--- src/rtl/rst_seq_pkg.sv ---
// Shared types and sizing helpers for the reset sequencer.
package rst_seq_pkg;

   typedef enum logic [1:0] {
      S_ASSERT  = 2'd0,
      S_HOLD    = 2'd1,
      S_RELEASE = 2'd2,
      S_DONE    = 2'd3
   } state_e;

   // Counter must reach max(hold, gap) - 1 and reloads at terminal count.
   function automatic int cnt_width(input int hold, input int gap);
      int m;
      m = (hold > gap) ? hold : gap;
      return (m < 1) ? 1 : $clog2(m + 1);
   endfunction

endpackage

--- src/rtl/rst_seq_sync_chain.sv ---
// Multi-flop synchroniser; reset clears every stage to 0 (request active).
module sync_chain #(
   parameter int STAGES = 2
) (
   input  logic clk,
   input  logic rst,
   input  logic d,
   output logic q
);

   logic [STAGES-1:0] stages_q;
   logic [STAGES-1:0] stages_d;

   always_comb begin
      stages_d = {stages_q[STAGES-2:0], d};
   end

   always_ff @(posedge clk) begin
      if (rst) begin
         stages_q <= '0;
      end else begin
         stages_q <= stages_d;
      end
   end

   assign q = stages_q[STAGES-1];

endmodule

--- src/rtl/rst_sequencer.sv ---
// Merges a synchronised external reset request with a software pulse and
// releases NUM_CH active-low channel resets in order after a hold time.
module rst_sequencer
   import rst_seq_pkg::*;
#(
   parameter int NUM_CH      = 3,
   parameter int SYNC_STAGES = 2,
   parameter int HOLD_CYCLES = 4,
   parameter int GAP_CYCLES  = 3
) (
   input  logic              clk,
   input  logic              rst,
   input  logic              ext_rst_req_n,
   input  logic              sw_rst_req,
   output logic [NUM_CH-1:0] rst_out_n,
   output logic              rst_done
);

   localparam int CNT_W = cnt_width(HOLD_CYCLES, GAP_CYCLES);
   localparam int IDX_W = $clog2(NUM_CH + 1);
   localparam logic [CNT_W-1:0] HOLD_LAST = CNT_W'(HOLD_CYCLES - 1);
   localparam logic [CNT_W-1:0] GAP_LAST  = CNT_W'(GAP_CYCLES - 1);
   localparam logic [IDX_W-1:0] IDX_LAST  = IDX_W'(NUM_CH - 1);

   state_e              state_q, state_d;
   logic [CNT_W-1:0]    cnt_q, cnt_d;
   logic [IDX_W-1:0]    idx_q, idx_d;
   logic [NUM_CH-1:0]   rst_out_n_q, rst_out_n_d;
   logic                rst_done_q, rst_done_d;
   logic                req_sync;
   logic                req_active;

   sync_chain #(.STAGES(SYNC_STAGES)) u_ext_sync (
      .clk (clk),
      .rst (rst),
      .d   (ext_rst_req_n),
      .q   (req_sync)
   );

   assign req_active = ~req_sync | sw_rst_req;

   always_comb begin
      state_d     = state_q;
      cnt_d       = cnt_q;
      idx_d       = idx_q;
      rst_out_n_d = rst_out_n_q;
      rst_done_d  = rst_done_q;

      // Any live request wins over sequencing, whatever the state.
      if (req_active) begin
         state_d     = S_ASSERT;
         cnt_d       = '0;
         idx_d       = '0;
         rst_out_n_d = '0;
         rst_done_d  = 1'b0;
      end else begin
         case (state_q)
            S_ASSERT: begin
               state_d = S_HOLD;
               cnt_d   = '0;
            end
            S_HOLD: begin
               if (cnt_q == HOLD_LAST) begin
                  rst_out_n_d[0] = 1'b1;
                  cnt_d          = '0;
                  if (NUM_CH == 1) begin
                     rst_done_d = 1'b1;
                     state_d    = S_DONE;
                  end else begin
                     idx_d   = IDX_W'(1);
                     state_d = S_RELEASE;
                  end
               end else begin
                  cnt_d = cnt_q + CNT_W'(1);
               end
            end
            S_RELEASE: begin
               if (cnt_q == GAP_LAST) begin
                  for (int i = 0; i < NUM_CH; i++) begin
                     if (idx_q == IDX_W'(i)) rst_out_n_d[i] = 1'b1;
                  end
                  cnt_d = '0;
                  idx_d = idx_q + IDX_W'(1);
                  if (idx_q == IDX_LAST) begin
                     rst_done_d = 1'b1;
                     state_d    = S_DONE;
                  end
               end else begin
                  cnt_d = cnt_q + CNT_W'(1);
               end
            end
            S_DONE: begin
            end
            default: begin
               state_d = S_ASSERT;
            end
         endcase
      end
   end

   always_ff @(posedge clk) begin
      if (rst) begin
         state_q     <= S_ASSERT;
         cnt_q       <= '0;
         idx_q       <= '0;
         rst_out_n_q <= '0;
         rst_done_q  <= 1'b0;
      end else begin
         state_q     <= state_d;
         cnt_q       <= cnt_d;
         idx_q       <= idx_d;
         rst_out_n_q <= rst_out_n_d;
         rst_done_q  <= rst_done_d;
      end
   end

   assign rst_out_n = rst_out_n_q;
   assign rst_done  = rst_done_q;

endmodule

--- config.mk ---
export PLATFORM = ihp-sg13g2
export DESIGN_NAME = rst_sequencer
export DESIGN_NICKNAME = d
export VERILOG_FILES = /design/src/rtl/rst_seq_pkg.sv /design/src/rtl/rst_seq_sync_chain.sv /design/src/rtl/rst_sequencer.sv
export SDC_FILE = /design/constraint.sdc
export NUM_CORES = 1
export LEC_CHECK = 0
export ABC_AREA = 1
export BUFFER_PORTS_ARGS = -buffer_cell sg13g2_buf_1
export CAP_MARGIN = 20
export CELL_PAD_IN_SITES_DETAIL_PLACEMENT = 0
export CELL_PAD_IN_SITES_GLOBAL_PLACEMENT = 1
export CORE_AREA = 18 18 81 84
export DETAILED_ROUTE_END_ITERATION = 10
export DIE_AREA = 0 0 99 102
export GPL_ROUTABILITY_DRIVEN = 0
export HOLD_SLACK_MARGIN = 0.06
export PLACE_DENSITY = 0.62
export SLEW_MARGIN = 0
export SYNTH_ARGS = -nofsm -noshare
export SYNTH_HDL_FRONTEND = slang
export SYNTH_SLANG_ARGS = --single-unit
--- constraint.sdc ---
create_clock -name clk -period 2.25 [get_ports clk]
set_input_delay 0.225 -clock clk [delete_from_list [all_inputs] [get_ports clk]]
set_output_delay 0.225 -clock clk [all_outputs]
set_load 0.1 [all_outputs]
Word-level counts from Yosys, hierarchy flattened
Index checks and enable logic that the tools add are counted.

storage, ports and cells
  register bits = 12
  logic and storage cells = 45
  output and inout port bits = 4
  input port bits = 4

cells by class
  bitwise logic cells = 2
  add/sub/neg operators = 2
  reduce and logical (&&, ||, !) cells = 10
  muxes and demuxes = 14
  equality and inequality tests = 10

operators with widths
  cell                                                                    number
  2-bit two-way mux                                                       5
  3-bit one-hot mux with 3 select lines                                   1
  3-bit AND reduction                                                     3
  2-bit inequality test (second input constant)                           4
  4-bit AND reduction                                                     2
  3-bit by 2-bit equality test with 1-bit output (second input constant)  2
  3-bit two-way mux                                                       2
  2-bit one-hot mux with 3 select lines                                   1
  2-bit by 1-bit equality test with 1-bit output (second input constant)  2
  2-bit equality test (second input constant)                             2
  2-bit zero test                                                         2
  2-bit one-hot mux with 2 select lines                                   1
  3-bit by 1-bit adder with 3-bit output (second input constant)          1
  1-bit two-way mux                                                       3
  3-bit nonzero test                                                      1
  2-bit by 1-bit adder with 2-bit output (second input constant)          1
  1-bit one-hot mux with 2 select lines                                   1
  2-bit nonzero test                                                      1
  2-bit OR reduction                                                      1
  1-bit inverter                                                          1
  1-bit bitwise OR                                                        1

Longest topological paths before layout
Gate-level depths: netlist (run 1).

  word-level depth = 4
  mapped depth = 7
  depth with buffers taken out = 7

Modules after synthesis
From an unflattened synthesis (run 1), not the netlist that was laid out.

second synthesis, totals
  cells, all modules = 82
  area total of the unflattened synthesis = 1161.2 um2

by module, submodules not included
  module         area each (um2)  cells an instance  times used  sequential area each (um2)
  rst_sequencer  1019.7           75                 1           489.9
  sync_chain     141.5            7                  1           98.0

Worst setup path before layout (run 1)
OpenSTA, ideal clock, no wires.

  path kind = register to output
  start = register rst_out_n_q[2], in the netlist rst_out_n[2]
  end = output port rst_out_n[2]
  arrival = 870 ps
  path buffers = 1
  path slack = 1155 ps
  cell stages (with the launch flop) = 2
  data required time = 2025 ps
  cell sequence = dfrbpq_1 buf_1

RTL lines
  item                    line                  text
  start, declared         rst_sequencer.sv:28   logic [NUM_CH-1:0] rst_out_n_q, rst_out_n_d;
  start signal, assigned  rst_sequencer.sv:112  rst_out_n_q <= rst_out_n_d;
  end, declared           rst_sequencer.sv:15   output logic [NUM_CH-1:0] rst_out_n,

No word-level cell between the ends.

Worst setup path in the final report (run 1)
  start = register rst_out_n_q[2], in the netlist rst_out_n[2]
  end = output port rst_out_n[2]

No word-level cell between the ends.

==> metrics.log, run 1 <==
INFO  metric status = finished, final reports clean
INFO  metric power_switching_share = 0.138
INFO  metric wire_length_of_the_first_global_routing_pass = 2660 um
INFO  metric maxClockFrequency = 1050 MHz
INFO  metric via_per_inst = 5.09
INFO  metric placementRows = 17
INFO  metric p_per_area = 282 nW/um2
INFO  metric final-instance-count-excl-fill = 94
INFO  metric synth_commonest_cells = sg13g2_dfrbpq_1, sg13g2_inv_1, sg13g2_nand2_1
INFO  metric routed-via-count = 478
INFO  metric final_nets = 100
INFO  metric clockRootBuffer = sg13g2_buf_2
INFO  metric min-delay-start = ext_rst_req_n
INFO  metric worst_hold_path.endpoint = u_ext_sync.stages_q[0]
INFO  metric grt_usage = 0.0253
INFO  metric max-cap-violations = 0
INFO  metric seqPwrFrac = 0.784
INFO  metric fp.dieArea = 10,100 um2
INFO  metric timing_max_transition_violations_final = 0
INFO  metric synth.lib_cells_used.distinct = 20
INFO  metric worst_ir_drop_vdd = 0.00142 V
INFO  metric worstReg2RegStart = state_q[1]
INFO  metric fraction_of_final_layout_cells_with_drive_strength_greater_than_1 = 0.191
INFO  metric post_cts_resize_count = 0
INFO  metric multi_input_area = 475 um2
INFO  metric postSynthRegisterBits = 12
INFO  metric unrepaired_setup_endpoints_after_global_routing = false
INFO  metric cp_num_buf_inv = 1
INFO  metric r2r_slack = 1.39 ns
INFO  metric clk_latency = 0.17 ns
INFO  metric leakage = 172 nW
INFO  metric area.growth.synth_to_final = 13.1%
INFO  metric dpl.cell_count = 91
INFO  metric fanout_violations = 0
INFO  metric syn-mean-instance-area = 15.5 um2
INFO  metric cts_hold_buf = 0
INFO  metric buffer_ports.inserted = 7
INFO  metric insertedDiodeCount = 0
INFO  metric die_y = 102 um
INFO  metric p_int = 0.000316 W
INFO  metric dpl-instance-area = 1270 um2
INFO  metric power.net_switching = 0.0000507 W
INFO  metric worst_setup_path_category = flip-flop to primary output
INFO  metric first_pass_drt_iterations = 4
INFO  metric drc = 0
INFO  metric fill_cells = 269
INFO  metric setup_ws = 1.29 ns
INFO  metric numClockSinks = 12
INFO  metric grt_pass1_vias = 444
INFO  metric cpMaxStageDelayCell = sg13g2_buf_1
INFO  metric worstSetupStartpointType = flip-flop
INFO  metric path_clk_slew = 0.07 ns
INFO  metric cts_setup_buffers = 0
INFO  metric critical_path_arrival = 0.73 ns
INFO  metric maxSlewHeadroom = 0.833
INFO  metric well_tap_count = 0
INFO  metric floorplan.initialDensity = 0.287
INFO  metric tns = 0 ns
INFO  metric fin_skew = 0.000274 ns
INFO  metric place_ws = 1.39 ns
INFO  metric hold_path.class = input pin to flip-flop
INFO  metric synth.most_common_cell = sg13g2_dfrbpq_1
INFO  metric global_route.overflow_total = 0
INFO  metric tritoncts = built
INFO  metric dominantRegCellSynth = sg13g2_dfrbpq_1
INFO  metric cts_max_level = 1
INFO  metric timing.critical_path.to_type = primary output
INFO  metric die_wd = 99 um
INFO  metric setup_viol_count_final = 0
INFO  metric cp_cell_sequence = buf_1
INFO  metric synth_largest_area_cell = sg13g2_dfrbpq_1
INFO  metric power.combinational.fraction = 0.018
INFO  metric total_power = 0.000367 W
INFO  metric critical_path.max_fanout = 3
INFO  metric ctsLongestPathBuffers = 2
INFO  metric cpLargestDelayFamily = buffers and inverters
INFO  metric netlist_top_cells_area = sg13g2_dfrbpq_1, sg13g2_nand2_1, sg13g2_nand2_2
INFO  metric avgRoutedWirePerCell = 17.6 um
INFO  metric antenna_violating_nets_post_route = 0
INFO  metric drt_first_iter_violations = 44
INFO  metric count_of_yosys_warnings_during_synthesis = 1
INFO  metric synth_top_area_share = 0.511
INFO  metric timing_hold_violations_final = 0
INFO  metric seq_area_frac_synth = 0.511
INFO  metric netlist_area = 1150 um2
INFO  metric worst_hold_path.num_cells = 2
INFO  metric grt_max_degree = 8
INFO  metric fin_crit_sh = 0.425
INFO  metric clkPwrFrac = 0.198
INFO  metric drt_wl_total = 1660 um
INFO  metric placeableCoreArea = 4010 um2
INFO  metric worst_r2r_path_depth = 5
INFO  metric dp_hpwl = 1330 um
INFO  metric timing.final.crit_period = 0.956 ns
INFO  metric layout.area.seq = 588 um2
INFO  metric synthesis.instances = 74
INFO  metric critPathRequiredTime = 2.03 ns
INFO  metric worstMarginPinSlew = 0.419 ns
INFO  metric reg2reg_to = idx_q[1]
INFO  metric cp_slowest_stage_delay = 0.35 ns
INFO  metric top_level_ports = 8
INFO  metric antenna_violations_before_repair = 0
INFO  metric final_cell_area = 1300 um2
INFO  metric cts_inserted_buffers = 3
through the flow:
step	utilization	hold slack (ns)
2_1_floorplan	-	0.243
3_3_place_gp	0.318	0.248
3_5_place_dp	0.318	0.255
4_1_cts	0.324	0.186
5_1_grt	0.324	0.174
6_report	0.324	0.191
placed cells by master (no fill, tap or decap):
| cell | instances |
|---|---|
| sg13g2_nand2_2 | 5 |
| sg13g2_xnor2_1 | 1 |
| sg13g2_inv_1 | 8 |
| sg13g2_a21oi_1 | 6 |
| sg13g2_nor2_1 | 7 |
| sg13g2_buf_1 | 7 |
| sg13g2_buf_2 | 3 |
| sg13g2_nor2_2 | 3 |
| sg13g2_nor3_1 | 2 |
| sg13g2_nor2b_1 | 5 |
| sg13g2_nor3_2 | 3 |
| sg13g2_inv_4 | 2 |
| sg13g2_nand3_1 | 4 |
| sg13g2_a21oi_2 | 1 |
| sg13g2_xor2_1 | 1 |
| sg13g2_nand2_1 | 8 |
| sg13g2_tiehi | 12 |
| sg13g2_a221oi_1 | 1 |
| sg13g2_dfrbpq_1 | 12 |
| sg13g2_inv_2 | 1 |
| sg13g2_o21ai_1 | 2 |
sequential cells by signal (all words and copies together) (netlist names):
name,count
cnt_q,3
u_ext_sync.stages_q,2
rst_out_n,3
idx_q,2
state_q,2
logic make-up after synthesis:
group	after synthesis	share of synthesized area
AO/OA/AOI/OAI	10	0.0883
other	1	0.00631
XOR/XNOR	2	0.0252
flip-flops	12	0.511
buffers and inverters	12	0.0694
AND/OR/NAND/NOR	37	0.300
power groups by stage:
stage / clock network (W) / registers, W / logic, W
after global placement: 0 / 0.000294 / 0.00000625
after detailed placement: 0 / 0.000294 / 0.00000630
after floorplan: 0 / 0.000294 / 0.00000431
after global routing: 0.0000868 / 0.000286 / 0.00000745
final: 0.0000728 / 0.000288 / 0.00000646
after CTS: 0.0000764 / 0.000287 / 0.00000631
how the worst max path moves through the flow:
| stage | startpoint | endpoint | slack, ns | cells past startpoint |
|---|---|---|---|---|
| 2_1_floorplan | rst_out_n[2] | rst_out_n[2] | 1.15 | 1 |
| 3_3_place_gp | rst | cnt_q[2] | 1.37 | 4 |
| 3_5_place_dp | rst | cnt_q[0] | 1.39 | 4 |
| 4_1_cts | rst_out_n[2] | rst_out_n[2] | 1.27 | 1 |
| 5_1_grt | rst_out_n[2] | rst_out_n[2] | 1.23 | 1 |
| 6_report | rst_out_n[2] | rst_out_n[2] | 1.29 | 1 |
routing by layer:
layer	part of all wire	routed length [um]	vias to the layer above	track usage
Metal1	-	-	271	-
Metal2	0.60	992	197	0.0663
Metal3	0.38	637	10	0.0379
Metal4	0.016	26	0	0
Metal5	0	0	-	0
area by class of cell:
cell class / count / share of cell area
clock buffers: 3 / 0.0209
repair buffers: 7 / 0.0391
tie cells: 12 / 0.0669
inverters: 11 / 0.0558
flip-flops and latches: 12 / 0.452
multi-input cells: 49 / 0.365
(Power assumes the default switching activity.)
==> run 2, diff against run 1 <==
==> constraint.sdc (replaced) <==
create_clock -name clk -period 0.9 [get_ports clk]
set_input_delay 0.09 -clock clk [delete_from_list [all_inputs] [get_ports clk]]
set_output_delay 0.09 -clock clk [all_outputs]
set_load 0.1 [all_outputs]
==> metrics.log, run 2 (synthesized netlist as in run 1, its figures left out) <==
INFO  metric drt_wl_total = 1620 um (-2.1%)
INFO  metric ctsLongestPathBuffers = 2 (unchanged)
INFO  metric worstMarginPinSlew = 0.213 ns (-0.205 ns)
INFO  metric floorplan.initialDensity = 0.287 (unchanged)
INFO  metric worst_r2r_path_depth = 6 (+1)
INFO  metric gr-usage-metal4 = 0 (unchanged)
INFO  metric placeableCoreArea = 4010 um2 (unchanged)
INFO  metric final_cell_area = 1360 um2 (+4.3%)
INFO  metric die_y = 102 um (unchanged)
INFO  metric p_int = 0.000796 W (+150%)
INFO  metric gr-usage-metal3 = 0.0386 (+0.000743)
INFO  metric dpl-instance-area = 1300 um2 (+1.7%)
INFO  metric worst_hold_path.endpoint = idx_q[1]
INFO  metric worst_hold_path.num_cells = 4 (+2)
INFO  metric cts_inserted_buffers = 3 (unchanged)
INFO  metric avgRoutedWirePerCell = 16.6 um (-6.1%)
INFO  metric maxSlewHeadroom = 0.915 (+0.0818)
INFO  metric global_route.overflow_total = 0 (unchanged)
INFO  metric drt_first_iter_violations = 34 (-23%)
INFO  metric worst_setup_path_category = flip-flop to flip-flop
INFO  metric power.net_switching = 0.000119 W (+130%)
INFO  metric status = finished, final reports clean
INFO  metric max-cap-violations = 0 (unchanged)
INFO  metric well_tap_count = 0 (unchanged)
INFO  metric power.combinational.fraction = 0.024 (+0.006)
INFO  metric place_ws = 0.0749 ns (-1.32 ns)
INFO  metric worst_ir_drop_vdd = 0.00160 V (+13%)
INFO  metric timing.critical_path.to_type = flip-flop
INFO  metric grt_pass1_vias = 497 (+12%)
INFO  metric reg2reg_to = rst_out_n[0]
INFO  metric setup_ws = 0.0941 ns (-1.20 ns)
INFO  metric gr-max-usage-layer = Metal2
INFO  metric hold_path.class = input pin to flip-flop
INFO  metric p_per_area = 674 nW/um2 (+140%)
INFO  metric layout.cells.most_common_list = sg13g2_tiehi, sg13g2_dfrbpq_1, sg13g2_inv_1, sg13g2_nand2_1
INFO  metric fill_cells = 279 (+3.7%)
INFO  metric cts_setup_buffers = 0 (unchanged)
INFO  metric placementRows = 17 (unchanged)
INFO  metric antenna_violations_before_repair = 0 (unchanged)
INFO  metric final_nets = 104 (+4.0%)
INFO  metric area.growth.synth_to_final = 18.0%
INFO  metric wire_length_of_the_first_global_routing_pass = 2830 um (+6.2%)
INFO  metric maxClockFrequency = 1240 MHz
INFO  metric critical_path_arrival = 0.86 ns (+0.13 ns)
INFO  metric worstSetupStartpoint = cnt_q[0]
INFO  metric critPathRequiredTime = 0.95 ns (-1.08 ns)
INFO  metric dp_hpwl = 1280 um (-3.8%)
INFO  metric unrepaired_setup_endpoints_after_global_routing = false
INFO  metric numClockSinks = 12 (unchanged)
INFO  metric via_per_inst = 4.86 (-4.5%)
INFO  metric leakage = 167 nW (-2.6%)
INFO  metric critical_path.max_fanout = 5 (+2)
INFO  metric clockRootBuffer = sg13g2_buf_2
INFO  metric tns = 0 ns (unchanged)
INFO  metric r2r_slack = 0.09 ns (-1.30 ns)
INFO  metric first_pass_drt_iterations = 2 (-2)
INFO  metric grt_usage = 0.0261 (+0.000730)
INFO  metric timing.final.crit_period = 0.806 ns
INFO  metric timing_hold_violations_final = 0 (unchanged)
INFO  metric fanout_violations = 0 (unchanged)
INFO  metric fraction_of_final_layout_cells_with_drive_strength_greater_than_1 = 0.235 (+0.0432)
INFO  metric min-delay-start = sw_rst_req
INFO  metric fin_skew = 0.00540 ns (+0.00513 ns)
INFO  metric gr-usage-metal2 = 0.0686 (+0.00235)
INFO  metric seqPwrFrac = 0.787 (+0.003)
INFO  metric path_clk_slew = 0.07 ns (about the same)
INFO  metric power_switching_share = 0.130 (-0.00817)
INFO  metric setup_viol_count_final = 0 (unchanged)
INFO  metric buffer_ports.inserted = 7 (unchanged)
INFO  metric finalCoreUtilization = 0.338 (+0.0140)
INFO  metric clkPwrFrac = 0.189 (-0.009)
INFO  metric commonest_non_fill_non_tap_cell_in_the_layout = sg13g2_tiehi
INFO  metric routed-via-count = 476 (-0.42%)
INFO  metric drc = 0 (unchanged)
INFO  metric timing_max_transition_violations_final = 0 (unchanged)
INFO  metric grt_max_degree = 8 (unchanged)
INFO  metric fp.dieArea = 10,100 um2 (unchanged)
INFO  metric tritoncts = built
INFO  metric antenna_violating_nets_post_route = 0 (unchanged)
INFO  metric insertedDiodeCount = 0 (unchanged)
INFO  metric fin_crit_sh = 0.895
INFO  metric worstSetupStartpointType = flip-flop
INFO  metric worstReg2RegStart = cnt_q[0]
INFO  metric clk_latency = 0.17 ns (about the same)
INFO  metric top_level_ports = 8 (unchanged)
INFO  metric die_wd = 99 um (unchanged)
INFO  metric cts_max_level = 1 (unchanged)
## run 2: changes by cell type in the layout (fill, tap and decap cells not counted), sizes merged
cell / change
dlygate4sd3: +2
buf: +2
## run 2: worst max-delay path by stage
| stage | endpoint | slack, ns | cells past startpoint |
|---|---|---|---|
| detailed placement | idx_q[0] | 0.07 | 6 |
| global placement | idx_q[1] | 0.07 | 6 |
| finish | rst_out_n[0] | 0.09 | 6 |
| floorplan | rst_out_n[2] | 0.05 | 1 |
| global route | idx_q[0] | 0.003 | 6 |
| CTS | rst_out_n[0] | 0.05 | 6 |
## run 2: layer usage
layer / share of wire / routed length [um] / vias up
Metal1: - / - / 279
Metal4: 0.0031 / 5 / 0
Metal5: 0 / 0 / -
Metal2: 0.58 / 935 / 195
Metal3: 0.42 / 680 / 2
## run 2: cell type report
| cell class | instances | area, um2 | area share |
|---|---|---|---|
| Inverter | 11 | 72.6 | 0.0535 |
| Clock buffer | 3 | 27.2 | 0.0201 |
| Timing Repair Buffer | 11 | 105 | 0.0775 |
| Sequential cell | 12 | 590 | 0.434 |
| Tie cell | 12 | 87.1 | 0.0642 |
| Multi-Input combinational cell | 49 | 475 | 0.350 |
## run 2: what timing repair did
item,4_1_cts,5_1_grt
hold endpoints to repair,1,2
gates resized for setup,0,1
endpoints found under the setup margin,0,3
hold buffers,1,1
## run 2: stage by stage
step           hold slack [ns]  total power (W)  std cells
2_1_floorplan            0.143         0.000745         85
3_3_place_gp             0.240         0.000751         93
3_5_place_dp             0.246         0.000751         93
4_1_cts                 0.0602         0.000925         97
5_1_grt                  0.137         0.000954         98
6_report                 0.135         0.000915         98
## run 2: critical path: stages (launching register included)
cell	delay [ns]
sg13g2_dfrbpq_1	0.26
sg13g2_nand2_2	0.09
sg13g2_nor2_2	0.09
sg13g2_nand2_2	0.08
sg13g2_nand2_2	0.06
sg13g2_nand2_1	0.07
sg13g2_a21oi_2	0.06
## run 2: power groups by stage
stage                     clock network [W]  registers, W   logic, W
final                              0.000173      0.000720  0.0000222
after global routing               0.000213      0.000716  0.0000254
after CTS                          0.000187      0.000718  0.0000192
after detailed placement                  0      0.000734  0.0000166
after global placement                    0      0.000734  0.0000163
after floorplan                           0      0.000734  0.0000108
